===== config.mk =====
export PLATFORM = asap7
export DESIGN_NAME = controle_multiciclo
export DESIGN_NICKNAME = d
export VERILOG_FILES = /design/src/rtl/controle_multiciclo.sv
export SDC_FILE = /design/constraint.sdc
export NUM_CORES = 1
export LEC_CHECK = 0
export ABC_AREA = 0
export BUFFER_PORTS_ARGS = -buffer_cell BUFx4_ASAP7_75t_R
export CELL_PAD_IN_SITES_DETAIL_PLACEMENT = 1
export CELL_PAD_IN_SITES_GLOBAL_PLACEMENT = 2
export CORE_ASPECT_RATIO = 1.1
export CORE_UTILIZATION = 35
export CORNER = WC
export DETAILED_ROUTE_END_ITERATION = 16
export PLACE_DENSITY = 0.79
export REMOVE_ABC_BUFFERS = 1
export SYNTH_ARGS = -nofsm -noshare
export SYNTH_HDL_FRONTEND = slang
export SYNTH_SLANG_ARGS = --single-unit

===== constraint.sdc =====
# times in ps, capacitances in fF
create_clock -name clk -period 730 [get_ports clk]
set_clock_uncertainty 10 [all_clocks]
set_input_delay 146 -clock clk [delete_from_list [all_inputs] [get_ports clk]]
set_output_delay 146 -clock clk [all_outputs]
set_load 10 [all_outputs]

===== src/rtl/controle_multiciclo.sv =====
// Multicycle control FSM for the RV32I core: sequences fetch/decode/execute/
// memory/write-back, drives datapath selects and counts retired instructions.
module controle_multiciclo #(
  parameter int CNT_W = 32
) (
  input  logic             clk,
  input  logic             rst,
  input  logic [6:0]       opcode,
  input  logic [2:0]       funct3,
  input  logic             zero,
  input  logic             mem_ready,
  output logic             mem_req,
  output logic             mem_we,
  output logic             ir_write,
  output logic             pc_write,
  output logic             pc_src,
  output logic [1:0]       alu_src_a,
  output logic [1:0]       alu_src_b,
  output logic [1:0]       alu_op,
  output logic             reg_write,
  output logic [1:0]       wb_sel,
  output logic             illegal,
  output logic [CNT_W-1:0] instr_count,
  output logic [3:0]       state
);

  typedef enum logic [3:0] {
    S_FETCH    = 4'd0,
    S_DECODE   = 4'd1,
    S_EXEC_R   = 4'd2,
    S_EXEC_I   = 4'd3,
    S_MEM_ADDR = 4'd4,
    S_MEM_RD   = 4'd5,
    S_MEM_WR   = 4'd6,
    S_WB_MEM   = 4'd7,
    S_WB_ALU   = 4'd8,
    S_BRANCH   = 4'd9,
    S_JAL      = 4'd10,
    S_LUI      = 4'd11,
    S_TRAP     = 4'd15
  } state_t;

  localparam logic [6:0] OP_R     = 7'b0110011;
  localparam logic [6:0] OP_I     = 7'b0010011;
  localparam logic [6:0] OP_LOAD  = 7'b0000011;
  localparam logic [6:0] OP_STORE = 7'b0100011;
  localparam logic [6:0] OP_BR    = 7'b1100011;
  localparam logic [6:0] OP_JAL   = 7'b1101111;
  localparam logic [6:0] OP_LUI   = 7'b0110111;

  state_t           state_q, state_d;
  logic [CNT_W-1:0] count_q, count_d;
  logic             illegal_q, illegal_d;
  logic             mem_req_q, mem_req_d;
  logic             mem_we_q, mem_we_d;
  logic             pc_write_q, pc_write_d;
  logic             pc_src_q, pc_src_d;
  logic [1:0]       alu_src_a_q, alu_src_a_d;
  logic [1:0]       alu_src_b_q, alu_src_b_d;
  logic [1:0]       alu_op_q, alu_op_d;
  logic             reg_write_q, reg_write_d;
  logic [1:0]       wb_sel_q, wb_sel_d;
  logic             take;
  logic             fetch_done;

  function automatic state_t decode_next(input logic [6:0] op);
    case (op)
      OP_R:              return S_EXEC_R;
      OP_I:              return S_EXEC_I;
      OP_LOAD, OP_STORE: return S_MEM_ADDR;
      OP_BR:             return S_BRANCH;
      OP_JAL:            return S_JAL;
      OP_LUI:            return S_LUI;
      default:           return S_TRAP;
    endcase
  endfunction

  // Next-state logic; reset wins over every transition, including TRAP.
  always_comb begin
    state_d = state_q;
    if (rst) begin
      state_d = S_FETCH;
    end else begin
      case (state_q)
        S_FETCH:    state_d = mem_ready ? S_DECODE : S_FETCH;
        S_DECODE:   state_d = decode_next(opcode);
        S_EXEC_R:   state_d = S_WB_ALU;
        S_EXEC_I:   state_d = S_WB_ALU;
        S_MEM_ADDR: state_d = (opcode == OP_LOAD) ? S_MEM_RD : S_MEM_WR;
        S_MEM_RD:   state_d = mem_ready ? S_WB_MEM : S_MEM_RD;
        S_MEM_WR:   state_d = mem_ready ? S_FETCH : S_MEM_WR;
        S_WB_MEM:   state_d = S_FETCH;
        S_WB_ALU:   state_d = S_FETCH;
        S_LUI:      state_d = S_WB_ALU;
        S_JAL:      state_d = S_FETCH;
        S_BRANCH:   state_d = S_FETCH;
        S_TRAP:     state_d = S_TRAP;
        default:    state_d = S_TRAP;
      endcase
    end
  end

  // Retire counter (bumps on every entry into FETCH) and sticky illegal flag.
  always_comb begin
    count_d   = count_q;
    illegal_d = illegal_q;
    if (rst) begin
      count_d   = {CNT_W{1'b0}};
      illegal_d = 1'b0;
    end else begin
      if (state_d == S_FETCH && state_q != S_FETCH) begin
        count_d = count_q + CNT_W'(1);
      end else begin
        count_d = count_q;
      end
      if (state_d == S_TRAP) begin
        illegal_d = 1'b1;
      end else begin
        illegal_d = illegal_q;
      end
    end
  end

  // Moore outputs decoded from the next state so they register alongside it.
  always_comb begin
    mem_req_d   = 1'b0;
    mem_we_d    = 1'b0;
    pc_write_d  = 1'b0;
    pc_src_d    = 1'b0;
    alu_src_a_d = 2'd0;
    alu_src_b_d = 2'd0;
    alu_op_d    = 2'd0;
    reg_write_d = 1'b0;
    wb_sel_d    = 2'd0;
    case (state_d)
      S_FETCH: begin
        mem_req_d   = 1'b1;
        alu_src_b_d = 2'd2;
      end
      S_DECODE:   alu_src_b_d = 2'd1;
      S_EXEC_R: begin
        alu_src_a_d = 2'd1;
        alu_op_d    = 2'd2;
      end
      S_EXEC_I: begin
        alu_src_a_d = 2'd1;
        alu_src_b_d = 2'd1;
        alu_op_d    = 2'd2;
      end
      S_MEM_ADDR: begin
        alu_src_a_d = 2'd1;
        alu_src_b_d = 2'd1;
      end
      S_MEM_RD:   mem_req_d = 1'b1;
      S_MEM_WR: begin
        mem_req_d = 1'b1;
        mem_we_d  = 1'b1;
      end
      S_WB_MEM: begin
        reg_write_d = 1'b1;
        wb_sel_d    = 2'd1;
      end
      S_WB_ALU:   reg_write_d = 1'b1;
      S_LUI: begin
        alu_src_a_d = 2'd2;
        alu_src_b_d = 2'd1;
      end
      S_JAL: begin
        reg_write_d = 1'b1;
        wb_sel_d    = 2'd2;
        pc_write_d  = 1'b1;
        pc_src_d    = 1'b1;
      end
      S_BRANCH: begin
        alu_src_a_d = 2'd1;
        alu_op_d    = 2'd1;
        pc_src_d    = 1'b1;
      end
      S_TRAP:     mem_req_d = 1'b0;
      default:    mem_req_d = 1'b0;
    endcase
  end

  // Single state/output register bank.
  always_ff @(posedge clk) begin
    state_q     <= state_d;
    count_q     <= count_d;
    illegal_q   <= illegal_d;
    mem_req_q   <= mem_req_d;
    mem_we_q    <= mem_we_d;
    pc_write_q  <= pc_write_d;
    pc_src_q    <= pc_src_d;
    alu_src_a_q <= alu_src_a_d;
    alu_src_b_q <= alu_src_b_d;
    alu_op_q    <= alu_op_d;
    reg_write_q <= reg_write_d;
    wb_sel_q    <= wb_sel_d;
  end

  // Fetch completion and branch decision must act in the same cycle as their inputs.
  assign take       = ((funct3 == 3'b000) & zero) | ((funct3 == 3'b001) & ~zero);
  assign fetch_done = (state_q == S_FETCH) & mem_ready;

  assign mem_req     = ~rst & mem_req_q;
  assign mem_we      = ~rst & mem_we_q;
  assign ir_write    = ~rst & fetch_done;
  assign pc_write    = ~rst & (fetch_done | pc_write_q | ((state_q == S_BRANCH) & take));
  assign pc_src      = ~rst & pc_src_q;
  assign alu_src_a   = {2{~rst}} & alu_src_a_q;
  assign alu_src_b   = {2{~rst}} & alu_src_b_q;
  assign alu_op      = {2{~rst}} & alu_op_q;
  assign reg_write   = ~rst & reg_write_q;
  assign wb_sel      = {2{~rst}} & wb_sel_q;
  assign illegal     = ~rst & illegal_q;
  assign instr_count = {CNT_W{~rst}} & count_q;
  assign state       = state_q;

endmodule


==> metrics list, run 1 <==
- Dominant cell by count in the synthesized netlist: NOR2x1_ASAP7_75t_R
- Setup slack on the worst reg-to-reg path comes out at 122 ps.
* Capturing instance or port of the critical path: pc_write
* Worst relative slew slack: 60.7%
- After detailed routing, the average wire length per cell comes to 1.88 um.
- The worst register-to-register path has a depth of 8.
* Number of endpoints with negative hold slack in the final report: 0
- Width of the chip: ~12 um
- TritonCTS built the clock tree.
- Final period util: 85.6%
- Remaining global-route overflow: 0
- By count the netlist is led by NOR2x1_ASAP7_75t_R (55), DFFHQNx1_ASAP7_75t_R (50), INVx1_ASAP7_75t_R (27).
* Iteration-0 DRC Markers: 64
- Min Tclk post-route: 625 ps
* Count of state elements after synthesis: 50
- Mean instance size in the synthesized netlist: 0.124 um2
- Routability-driven placement finished with a final weighted congestion of approximately 0.52.
* Final-stage net count: 398
- Final instance count without filler cells: 467
- Post-synthesis to final-layout area growth: 21.1%
- Clock-pin slew was measured on the worst setup and hold paths at 48 ps.
- In the final layout, the share of cells above drive strength 1 is 31.7%.
- During I/O placement, the number of pins put on the boundary was 65.
- The first global-routing pass estimated around 1500 um of wire.
- For this design the ratio of total power to cell area is 4870 nW/um2.
- Number of global-route vias before repair: 3135
* Max-capacitance violation count: 0
- Buffers added to address setup during post-CTS repair amount to 0.
* M2 wire length: 358 um
- Type of the worst min-delay path: reg2reg
* Nature of the critical path endpoint: output pin
- STA puts the critical path data arrival time at 469 ps.
- For this run, the number of Yosys warnings is 1.
- Share of the synthesized area in the top cell type: 35.3%
- Worst voltage drop across the vdd grid: 1.68 mV
- Layout Cell Area excl Fill: 50.0 um2
- Final Core Density: 43.7%
- Slew Viols, Final: 0
- The first detailed-routing pass ran for 4 iterations.
* Clock Tree Buf Depth: 2
- Most frequently used flop master after synthesis: DFFHQNx1_ASAP7_75t_R
- Static Leak: around 700 nW
* Average vias per placed instance: around 6.6
- Unrepaired setup endpoints after global routing: false
- Achievable Freq: 1600 MHz
- Final hold analysis gives a worst-case slack of about 88 ps.
- Share of async-settable or async-resettable flops after synthesis: 0%
- Placed instance count: 459
- The later pin in the worst-skew pair is clocked with a latency of 88 ps.
- HPWL after detailed placement: 685 um
- For this run, design rule violations remaining after detail routing come to 0.
- In this run the clock root is driven by a BUFx4_ASAP7_75t_R.
- The detailed router placed roughly 3100 vias in this run.
- Number of routed nets with antenna violations: 0
- The worst register-to-register path begins at state[2]$_DFF_P_.
- Setup TNS: 0 ps
- Effective utilization at floorplan: 36.1%
- Global routing used roughly 6.6% of the available tracks across all layers.
* H-Tree Depth: 2
* Die area: 165 um2
* Amount of wire on M4 after detailed routing: 69 um
- The number of gates resized after CTS was 0.
* Post-synth design cell area: 41.3 um2
- Core Box Area: between 100 and 150 um2
- Total number of placement rows: just over 40
- In the detailed route, the total length drawn on M3 is ~430 um.
- Yosys cell types: 32
- Terminus of the critical flop-to-flop path: count_q[4]$_SDFFE_PP0P_
- Placed Area: about 49 um2
* Clock buffer count from CTS: 5
- The worst setup path is of the reg2out kind.
- Post-synthesis cell type with the largest combined area: DFFHQNx1_ASAP7_75t_R
- Pin count of the biggest net entering global routing: 30
- Along the worst path, the maximum fanout reaches 10.
- 0 antenna diodes ended up in the layout.
- For the worst setup path, the data required time is 574 ps.
- The routed design has approximately 880 um of wire.
- The worst setup path is launched from a flip-flop.
- The run finished with clean final reports.
- Chip height: 13.4 um
- The clock net in this run drives a total of 50 sinks.
- Share of synthesized area occupied by flip-flops and latches: between 30% and 40%
- In this run the tool buffered the top-level ports with 64 buffer cells.
- The most critical setup path has its startpoint at state[2]$_DFF_P_.
- Number of setup violations in the final report: 0
- In the synthesized netlist, the number of instances is 332.
- Ranking of synthesized cells by area: DFFHQNx1_ASAP7_75t_R (35%), NOR2x1_ASAP7_75t_R (12%), OR4x1_ASAP7_75t_R (4.7%), OR3x1_ASAP7_75t_R (4.5%), AND3x1_ASAP7_75t_R (3.6%)
- At the pin with the least slew margin, the transition time is 126 ps.
* Number of hold buffers added after cts: 0
kinds of logic (layout without fill, tap and decap cells):
family / after synthesis / after routing / synth area share [%]
AND/OR/NAND/NOR: 168 / 168 / 38.3
XOR/XNOR: 3 / 3 / 1.17
flip-flops: 50 / 50 / 35.3
AO/OA/AOI/OAI: 57 / 57 / 16.9
buffers and inverters: 54 / 107 / 8.23
metal layers:
metal / vias up / GRT usage, % / share of wire (%)
M4: 27 / 2.76 / 7.9
M6: 0 / 0 / 0
M3: 124 / 13.8 / 49
M1: 1273 / - / -
M7: - / 0 / 0
M2: 1645 / 14.0 / 41
M5: 0 / 1.47 / 2.1
how the worst min path moves through the flow:
stage | startpoint | to | cells past startpoint
global route | count_q[23]$_SDFFE_PP0P_ | count_q[23]$_SDFFE_PP0P_ | 1
finish | count_q[14]$_SDFFE_PP0P_ | count_q[14]$_SDFFE_PP0P_ | 1
global placement | count_q[23]$_SDFFE_PP0P_ | count_q[23]$_SDFFE_PP0P_ | 1
floorplan | count_q[23]$_SDFFE_PP0P_ | count_q[23]$_SDFFE_PP0P_ | 1
detailed placement | count_q[14]$_SDFFE_PP0P_ | count_q[14]$_SDFFE_PP0P_ | 1
CTS | count_q[23]$_SDFFE_PP0P_ | count_q[23]$_SDFFE_PP0P_ | 1
report_power, final:
group / total, W / leakage [nW] / switching [W] / internal [W]
Combinational: 0.000113 / 563 / 0.0000737 / 0.0000384
Sequential: 0.0000863 / 129 / 0.00000823 / 0.0000779
Clock: 0.0000443 / 21.6 / 0.0000223 / 0.0000220
state kept, by name (all words and copies together) (netlist names):
signal and cells:
reg_write_q 1, pc_write_q 1, alu_op_q 2, mem_we_q 1, mem_req_q 1, state 4
alu_src_a_q 2, wb_sel_q 2, pc_src_q 1, illegal_q 1, alu_src_b_q 2, count_q 32
placed cells by master (no fill, tap or decap), drive strengths merged, types with 7 or more instances in the layout:
cell type / netlist / layout
OA211: 7 / 7
NOR2: 55 / 55
DFFHQN: 50 / 50
AOI211: 7 / 7
NAND2: 8 / 8
AND3: 17 / 17
OAI21: 8 / 8
INV: 31 / 32
OR2: 11 / 11
OR4: 19 / 19
BUF: 23 / 74
AND5: 8 / 8
OR3: 21 / 21
AND4: 11 / 11
AO21: 17 / 17
AND2: 10 / 10
area by class of cell:
type,count,area [um2]
multi-input combinational,228,23.3
fill,748,64.2
clock buffer,6,0.948
tap,82,2.39
inverter,31,1.41
clock inverter,2,0.423
timing repair buffer,68,6.91
sequential,50,14.6
worst max-delay path, cell delays in order (launching register included):
cell and delay, ps:
DFFHQNx1_ASAP7_75t_R 133, AND4x1_ASAP7_75t_R 110, AND3x1_ASAP7_75t_R 56, AO21x1_ASAP7_75t_R 28, BUFx4_ASAP7_75t_R 52
through the flow:
step	worst slack [ps]	power [W]
after floorplan	103	0.000175
after global placement	89.3	0.000202
after detailed placement	85.4	0.000203
after CTS	106	0.000245
after global routing	86.6	0.000252
final	105	0.000243
No activity file was read; power rests on OpenSTA's default activity.
==> run 2: changes to the inputs <==
--- a/config.mk
+++ b/config.mk
@@ -6,10 +6,12 @@
 export NUM_CORES = 1
 export LEC_CHECK = 0
 export ABC_AREA = 0
+export ABC_CLOCK_PERIOD_IN_PS = 730
 export BUFFER_PORTS_ARGS = -buffer_cell BUFx4_ASAP7_75t_R
 export CELL_PAD_IN_SITES_DETAIL_PLACEMENT = 1
 export CELL_PAD_IN_SITES_GLOBAL_PLACEMENT = 2
 export CORE_ASPECT_RATIO = 1.1
+export CORE_MARGIN = 0.75
 export CORE_UTILIZATION = 35
 export CORNER = WC
 export DETAILED_ROUTE_END_ITERATION = 16
==> run 2 against run 1 <==
- critical path type unchanged
- sequential cell count stayed put
- die area shrank 7.6%
- critical path depth unchanged
- combinational power hardly changed
- largest cell class unchanged
- highest routed layer unchanged
- largest power group unchanged
==> metrics list, run 2 (synthesis gave the netlist of run 1 again) <==
- Final instance count without filler cells: 466 (was 467)
- The final critical-path required period is 622 ps (was 625 ps).
- Critical Path Source: state[2]$_DFF_P_ (unchanged)
- The type of destination of the critical path is an output pin (unchanged).
* Remaining global-route overflow: 0 (unchanged)
- The core area was 114 um2 (unchanged).
- Max FO, Critical Path: 10 (unchanged)
- RR Startpoint: state[2]$_DFF_P_ (unchanged)
- The later-pin clock latency in the skew report is 85 ps (was 88 ps).
- The final HPWL from detailed placement was 692 um (was 685 um).
- Effective utilization at floorplan: 36.1% (unchanged)
- Setup Crit Path Kind: reg2out (unchanged)
* Iteration-0 DRC Markers: 39 (was 64)
- Share of cells above drive strength 1: 31.5% (was 31.7%)
* Chip height: 12.9 um (was 13.4 um)
- The number of antenna diodes is 0 (unchanged).
* Critical path cell sequence: AND4x1 > AND3x1 > AO21x1 > BUFx4 (unchanged)
* Number of hold buffers added after cts: 0 (unchanged)
- Pwr Total: 0.000237 W (was 0.000243 W)
* Internal reg-to-reg setup slack: 129 ps (was 122 ps)
- The number of setup violations in the final report is 0 (unchanged).
* Crit path buf inv count: 1 (unchanged)
- Clock root cell: BUFx4_ASAP7_75t_R (unchanged)
- Fill count: 763 (was 748)
* Largest stage delay, worst path: 133 ps (about the same)
* Total number of vias: 3111 (was 3069)
* Arrival time at the worst endpoint: 466 ps (was 469 ps)
* Slew Viols, Final: 0 (unchanged)
- Total number of placement rows: 41 (unchanged)
- The number of gates resized after cts was 0 (unchanged).
- Remaining routing DRC violations: 0 (unchanged)
* Clock Tree Buf Depth: 2 (unchanged)
* Worst voltage drop across the vdd grid: 1.43 mV (was 1.68 mV)
- First-pass GRT wire length: 1460 um (about the same)
- The CTS tree is built (unchanged).
- Crit-path slowest cell: DFFHQNx1_ASAP7_75t_R (unchanged)
- Number of input and output port buffers inserted: 64 (unchanged)
- Flip-flop count of the largest register, all copies and words added: 32 (unchanged)
* Worst relative slew slack: 61.0% (was 60.7%)
- The count of cells along the worst register-to-register path was 8 (unchanged).
* Clock transition at the registers of the reported paths: 44 ps (was 48 ps)
- Clock buffer count from CTS: 5 (unchanged)
* Number of global-route vias before repair: 3158 (was 3135)
- The maximum number of pins on one net before global-route repair is 29 (was 30).
* Total Routed Length: 886 um (was 876 um)
- The sum of negative setup slack was 0 ps (unchanged).
* Achievable Freq: 1610 MHz (was 1600 MHz)
- The post-CTS setup buffer count came to 0 (unchanged).
- Max-capacitance violation count: 0 (unchanged)
- Type of the worst min-delay path: reg2reg (unchanged)
- Unrepaired setup endpoints after global routing: false (unchanged).
* Worst setup SP type: flip-flop (unchanged)
- Placed instance count: 459 (unchanged)
* Detailed-router iteration count before antenna repair: 4 (unchanged)
- The number of cells on the critical path was 4 (unchanged).
* H-Tree Depth: 2 (unchanged)
- Average vias per placed instance: 6.68 (was 6.57)
- The register containing the most flip-flops in the final layout is count_q (unchanged).
- Die area: 153 um2 (was 165 um2)
- Leading cell type in the layout, fill and taps excluded: BUFx4_ASAP7_75t_R (unchanged)
- Final period util: 85.2% (was 85.6%)
* Terminus of the critical flop-to-flop path: count_q[7]$_SDFFE_PP0P_ (was count_q[4]$_SDFFE_PP0P_)
- Number of endpoints with negative hold slack in the final report: 0 (unchanged)
* Commonest cells after routing, fill and taps aside: BUFx4_ASAP7_75t_R (69), NOR2x1_ASAP7_75t_R (55), DFFHQNx1_ASAP7_75t_R (50) (unchanged)
* Final Wtd Congestion: 0.556 (was 0.524)
- The family with the most delay on the worst path is simple AND/OR/NAND/NOR gates (unchanged).
- Final-stage net count: 398 (unchanged)
- The number of nets still failing antenna checks after routing is 0 (unchanged).
- The critical path capture point was pc_write (unchanged).
- The leakage power of the design came to 708 nW (was 714 nW).
- Slew at the pin with the worst max-slew slack: 125 ps (was 126 ps)
- Aggregate global-route resource usage: 7.23% (was 6.60%)
- Power density over the cells: 4790 nW/um2 (was 4870 nW/um2)
- The overall die width is 11.9 um (was 12.4 um).
- Number of sinks handled by clock tree synthesis: 50 (unchanged)
- The boundary pin count came to 65 (unchanged).
- Post-synthesis to final-layout area growth: 19.9% (was 21.1%)
- Result of the run: completed (unchanged).
- The routed wire length per instance is 1.90 um (was 1.88 um).
- The worst endpoint required time is 574 ps (about the same).
run 2: cell count changes in the layout (fill, tap and decap cells not counted):
cell | before | now
BUFx3_ASAP7_75t_R | 1 | 0
INVx6_ASAP7_75t_R | 0 | 1
INVx3_ASAP7_75t_R | 1 | 0
BUFx10_ASAP7_75t_R | 0 | 1
BUFx6f_ASAP7_75t_R | 1 | 2
BUFx24_ASAP7_75t_R | 1 | 0
CKINVDCx6p67_ASAP7_75t_R | 1 | 0
run 2: cell type report:
class	count	area, um2	area share (%)
Timing Repair Buffer	68	6.97	14.1
Tap cell	82	2.39	4.83
Multi-Input combinational cell	228	23.3	47.1
Clock inverter	1	0.117	0.236
Sequential cell	50	14.6	29.5
Clock buffer	6	0.714	1.44
Inverter	31	1.41	2.86
run 2: stage by stage:
step	hold WS [ps]	area, um2	utilization (%)	worst slack [ps]
after floorplan	81.3	39.3	-	103
after global placement	88.4	48.6	42.6	95.0
after detailed placement	90.8	48.6	42.6	90.2
after CTS	89.8	49.5	43.3	106
after global routing	96.0	49.5	43.3	87.9
final	88.7	49.5	43.3	108
run 2: worst min-delay path by stage:
stage | from | to | slack (ps) | cells past startpoint
after floorplan | count_q[23]$_SDFFE_PP0P_ | count_q[23]$_SDFFE_PP0P_ | 81 | 1
after global placement | count_q[29]$_SDFFE_PP0P_ | count_q[29]$_SDFFE_PP0P_ | 88 | 1
after detailed placement | count_q[29]$_SDFFE_PP0P_ | count_q[29]$_SDFFE_PP0P_ | 91 | 1
after CTS | count_q[29]$_SDFFE_PP0P_ | count_q[29]$_SDFFE_PP0P_ | 90 | 1
after global routing | count_q[29]$_SDFFE_PP0P_ | count_q[29]$_SDFFE_PP0P_ | 96 | 1
final | count_q[29]$_SDFFE_PP0P_ | count_q[29]$_SDFFE_PP0P_ | 89 | 1
run 2: worst register-to-register path: cells and delay by family, from the launching register on:
| kind | cells | stage delay (ps) |
|---|---|---|
| AOI/OAI and AO/OA | 2 | 133 |
| and+or+nand+nor | 5 | 246 |
| DFF | 1 | 133 |
| buffers and inverters | 1 | 56 |
run 2: power by group:
part | internal [W] | switching [W] | total [W]
combinational | 0.0000397 | 0.0000745 | 0.000115
clock | 0.0000151 | 0.0000208 | 0.0000360
sequential | 0.0000779 | 0.00000814 | 0.0000862
total | 0.000133 | 0.000104 | 0.000237
run 2: layer usage:
metal,global-route usage (%),wire [um],vias up
M1,-,-,1272
M2,16.1,368,1697
M3,15.2,443,118
M4,2.06,54,24
M5,1.61,19,0
M6,0,0,0
M7,0,0,-
==> run 3: changes to the inputs <==
--- a/config.mk
+++ b/config.mk
@@ -6,16 +6,16 @@
 export NUM_CORES = 1
 export LEC_CHECK = 0
 export ABC_AREA = 0
-export ABC_CLOCK_PERIOD_IN_PS = 730
+export ABC_CLOCK_PERIOD_IN_PS = 770
 export BUFFER_PORTS_ARGS = -buffer_cell BUFx4_ASAP7_75t_R
 export CELL_PAD_IN_SITES_DETAIL_PLACEMENT = 1
 export CELL_PAD_IN_SITES_GLOBAL_PLACEMENT = 2
 export CORE_ASPECT_RATIO = 1.1
 export CORE_MARGIN = 0.75
-export CORE_UTILIZATION = 35
+export CORE_UTILIZATION = 38
 export CORNER = WC
 export DETAILED_ROUTE_END_ITERATION = 16
-export PLACE_DENSITY = 0.79
+export PLACE_DENSITY = 0.83
 export REMOVE_ABC_BUFFERS = 1
 export SYNTH_ARGS = -nofsm -noshare
 export SYNTH_HDL_FRONTEND = slang
==> constraint.sdc (replaced) <==
# times in ps, capacitances in fF
create_clock -name clk -period 770 [get_ports clk]
set_clock_uncertainty 10 [all_clocks]
set_input_delay 154 -clock clk [delete_from_list [all_inputs] [get_ports clk]]
set_output_delay 154 -clock clk [all_outputs]
set_load 10 [all_outputs]
==> run 3 against run 2 <==
- register-to-register slack improved by 9 ps
- design area about the same
- via count shrank 0.13%
==> metrics list, run 3 (synthesis gave the netlist of run 1 again) <==
- Total Routed Length: 871 um (was 886 um)
- The vias after detailed routing is 3107 (was 3111).
* Combinational share of power: 47.8% (was 48.4%)
- Net switching power: 0.0000999 W (was 0.000104 W)
- Max-capacitance violation count: 0 (unchanged)
- The number of setup violations in the final report is 0 (unchanged).
* First-pass GRT wire length: 1430 um (was 1460 um)
* Setup TNS: 0 ps (unchanged)
- Fill count: 728 (was 763)
* Effective utilization at floorplan: 38.7% (was 36.1%)
* Share of cells above drive strength 1: 31.5% (unchanged)
- Commonest cells after routing, fill and taps aside: BUFx4_ASAP7_75t_R (69), NOR2x1_ASAP7_75t_R (55), DFFHQNx1_ASAP7_75t_R (50) (unchanged).
* Number of sinks handled by clock tree synthesis: 50 (unchanged)
- The launch point of the worst reg-to-reg path was state[2]$_DFF_P_ (unchanged).
- The post-CTS setup buffer count was 0 (unchanged).
* Number of top-level design ports: 65 (unchanged)
* Clock transition at the registers of the reported paths: 49 ps (was 44 ps)
- The final HPWL from detailed placement was 669 um (was 692 um).
- The number of levels in the clock H-tree came to 2 (unchanged).
- Total number of placement rows: 40 (was 41)
- The post-synthesis to final-layout area growth was 19.8% (was 19.9%).
- The register area was 14.6 um2 (unchanged).
* Number of endpoints with negative hold slack in the final report: 0 (unchanged)
- Unrepaired setup endpoints after global routing: false (unchanged)
* Power density over the cells: 4490 nW/um2 (was 4790 nW/um2)
- CP required: 606 ps (was 574 ps)
* Pwr Total: 0.000222 W (was 0.000237 W)
* Setup WS pre-CTS: 97.1 ps (was 90.2 ps)
- The number of buffers added on ports was 64 (unchanged).
- Worst setup SP type: primary input (was flip-flop)
- The capture instance of the worst register-to-register path is count_q[14]$_SDFFE_PP0P_ (was count_q[7]$_SDFFE_PP0P_).
* Nature of the critical path endpoint: output pin (unchanged)
- The count of routing violations after the opening detailed-route iteration was 44 (was 39).
* Achievable Freq: 1580 MHz
- The worst hold path cell count came to 1 (unchanged).
- Clock tree from TritonCTS: built (unchanged)
- The number of nets still failing antenna checks after routing is 0 (unchanged).
- The remaining global-route overflow was 0 (unchanged).
* Width of the chip: 11.4 um (was 11.9 um)
* Static Leak: 704 nW (was 708 nW)
- The number of antenna diodes came to 0 (unchanged).
- Result of the run: completed (unchanged).
- Register containing the most flip-flops in the final layout: count_q (unchanged)
- The portion of total power attributed to the clock network came to 15.3% (was 15.2%).
- The total routing usage reported by global routing came to 7.54% (was 7.23%).
* Detailed-router iteration count before antenna repair: 2 (was 4)
- The overall die height came to 12.4 um (was 12.9 um).
* Pin count of the biggest net entering global routing: 43 (was 29)
* Slew at the pin with the worst max-slew slack: 166 ps (was 125 ps)
- Setup WS post-layout: 136 ps (was 108 ps)
- The maximum buffer depth of the clock tree came to 2 (unchanged).
* Leading cell type in the layout, fill and taps excluded: BUFx4_ASAP7_75t_R (unchanged)
* Origin of the worst min-delay path: count_q[29]$_SDFFE_PP0P_ (unchanged)
- Source-to-sink clock delay at the later pin of the worst-skew pair: 86 ps (was 85 ps)
- Of the available clock period, the critical path in the final layout requires 82.4%.
* Setup Crit Path Kind: in2out (was reg2out)
* Clock root cell: BUFx4_ASAP7_75t_R (unchanged)
- Average vias per placed instance: 6.70 (was 6.68)
* Clock buffer count from CTS: 5 (unchanged)
* Endpoint of the worst hold path: count_q[29]$_SDFFE_PP0P_ (unchanged)
- The final routed DRC violation total was 0 (unchanged).
- The slack of the worst reg-to-reg path is 138 ps (was 129 ps).
- Min Tclk post-route: 634 ps
- Flip-flop count of the largest register, all copies and words added: 32 (unchanged)
- Int Pwr: 0.000122 W (was 0.000133 W)
- The quantity of hold-fixing buffers added after cts came to 0 (unchanged).
- Core Box Area: 107 um2 (was 114 um2)
* Number of global-route vias before repair: 3196 (was 3158)
- Arrival time at the worst endpoint: 470 ps (was 466 ps)
- Max FO, Critical Path: 42 (was 10)
- Final Wtd Congestion: 0.547 (was 0.556)
- Resize count post-CTS: 0 (unchanged)
- Part of the power in registers: 36.9% (was 36.4%)
* Slew Viols, Final: 0 (unchanged)
- Final-stage net count: 397 (was 398)
- The type of the worst min-delay path was reg2reg (unchanged).
* Worst Reg2Reg Path Length in Cells: 8 (unchanged)
- Die area: 142 um2 (was 153 um2)
- The routed wire length per instance was 1.88 um (was 1.90 um).
- Worst relative slew slack: 48.0% (was 61.0%)
- The maximum ir drop on the vdd rail is 1.28 mV (was 1.43 mV).
* Area of combinational cells with multiple inputs: 23.3 um2 (unchanged)
- The switching part of the total was 45.0% (was 43.7%).
## run 3: cell types whose count changed in the layout (fill, tap and decap cells not counted), sizes merged
cell,previous run,this run
INV,32,33
CKINVDC,0,1
BUF,74,72
## run 3: how the worst max path moves through the flow
stage,from,end,slack [ps],depth (start not counted)
3_5_place_dp,opcode[6],count_q[14]$_SDFFE_PP0P_,97,9
5_1_grt,state[2]$_DFF_P_,count_q[14]$_SDFFE_PP0P_,116,8
4_1_cts,state[2]$_DFF_P_,pc_write,135,4
6_report,rst,instr_count[9],136,4
2_1_floorplan,rst,pc_write,127,3
3_3_place_gp,opcode[6],count_q[14]$_SDFFE_PP0P_,99,9
## run 3: stage by stage
step / utilization (%) / instances / area, um2 / hold slack, ps
after floorplan: - / 309 / 39.3 / 81.3
after global placement: 45.4 / 456 / 48.4 / 88.8
after detailed placement: 45.4 / 456 / 48.4 / 91.1
after CTS: 46.3 / 464 / 49.4 / 91.4
after global routing: 46.3 / 464 / 49.4 / 96.2
final: 46.3 / 464 / 49.4 / 90.8
## run 3: layer usage
metal  track usage (%)  routed length, um  up-vias
M4                1.94                 50       36
M1                   -                  -     1271
M7                   0                  0        -
M5                1.78                 25        0
M6                   0                  0        0
M3                16.9                448      135
M2                15.7                347     1665
## run 3: area by class of cell
cell class / instances / area share [%]
Multi-Input combinational cell: 228 / 47.1
Sequential cell: 50 / 29.5
Timing Repair Buffer: 67 / 13.7
Tap cell: 80 / 4.72
Inverter: 31 / 2.86
Clock inverter: 3 / 1.06
Clock buffer: 5 / 1.03
## run 3: critical path, cell delays in order
cell and delay, ps:
BUFx4_ASAP7_75t_R 67, BUFx5_ASAP7_75t_R 102, NOR2x1_ASAP7_75t_R 50, BUFx4_ASAP7_75t_R 68
## run 3: power by group through the flow
stage	Combinational [W]	Clock [W]	Sequential [W]
after detailed placement	0.000107	0	0.0000847
after CTS	0.000107	0.0000348	0.0000819
after global routing	0.000111	0.0000366	0.0000825
after floorplan	0.0000829	0	0.0000833
after global placement	0.000107	0	0.0000847
final	0.000106	0.0000341	0.0000819
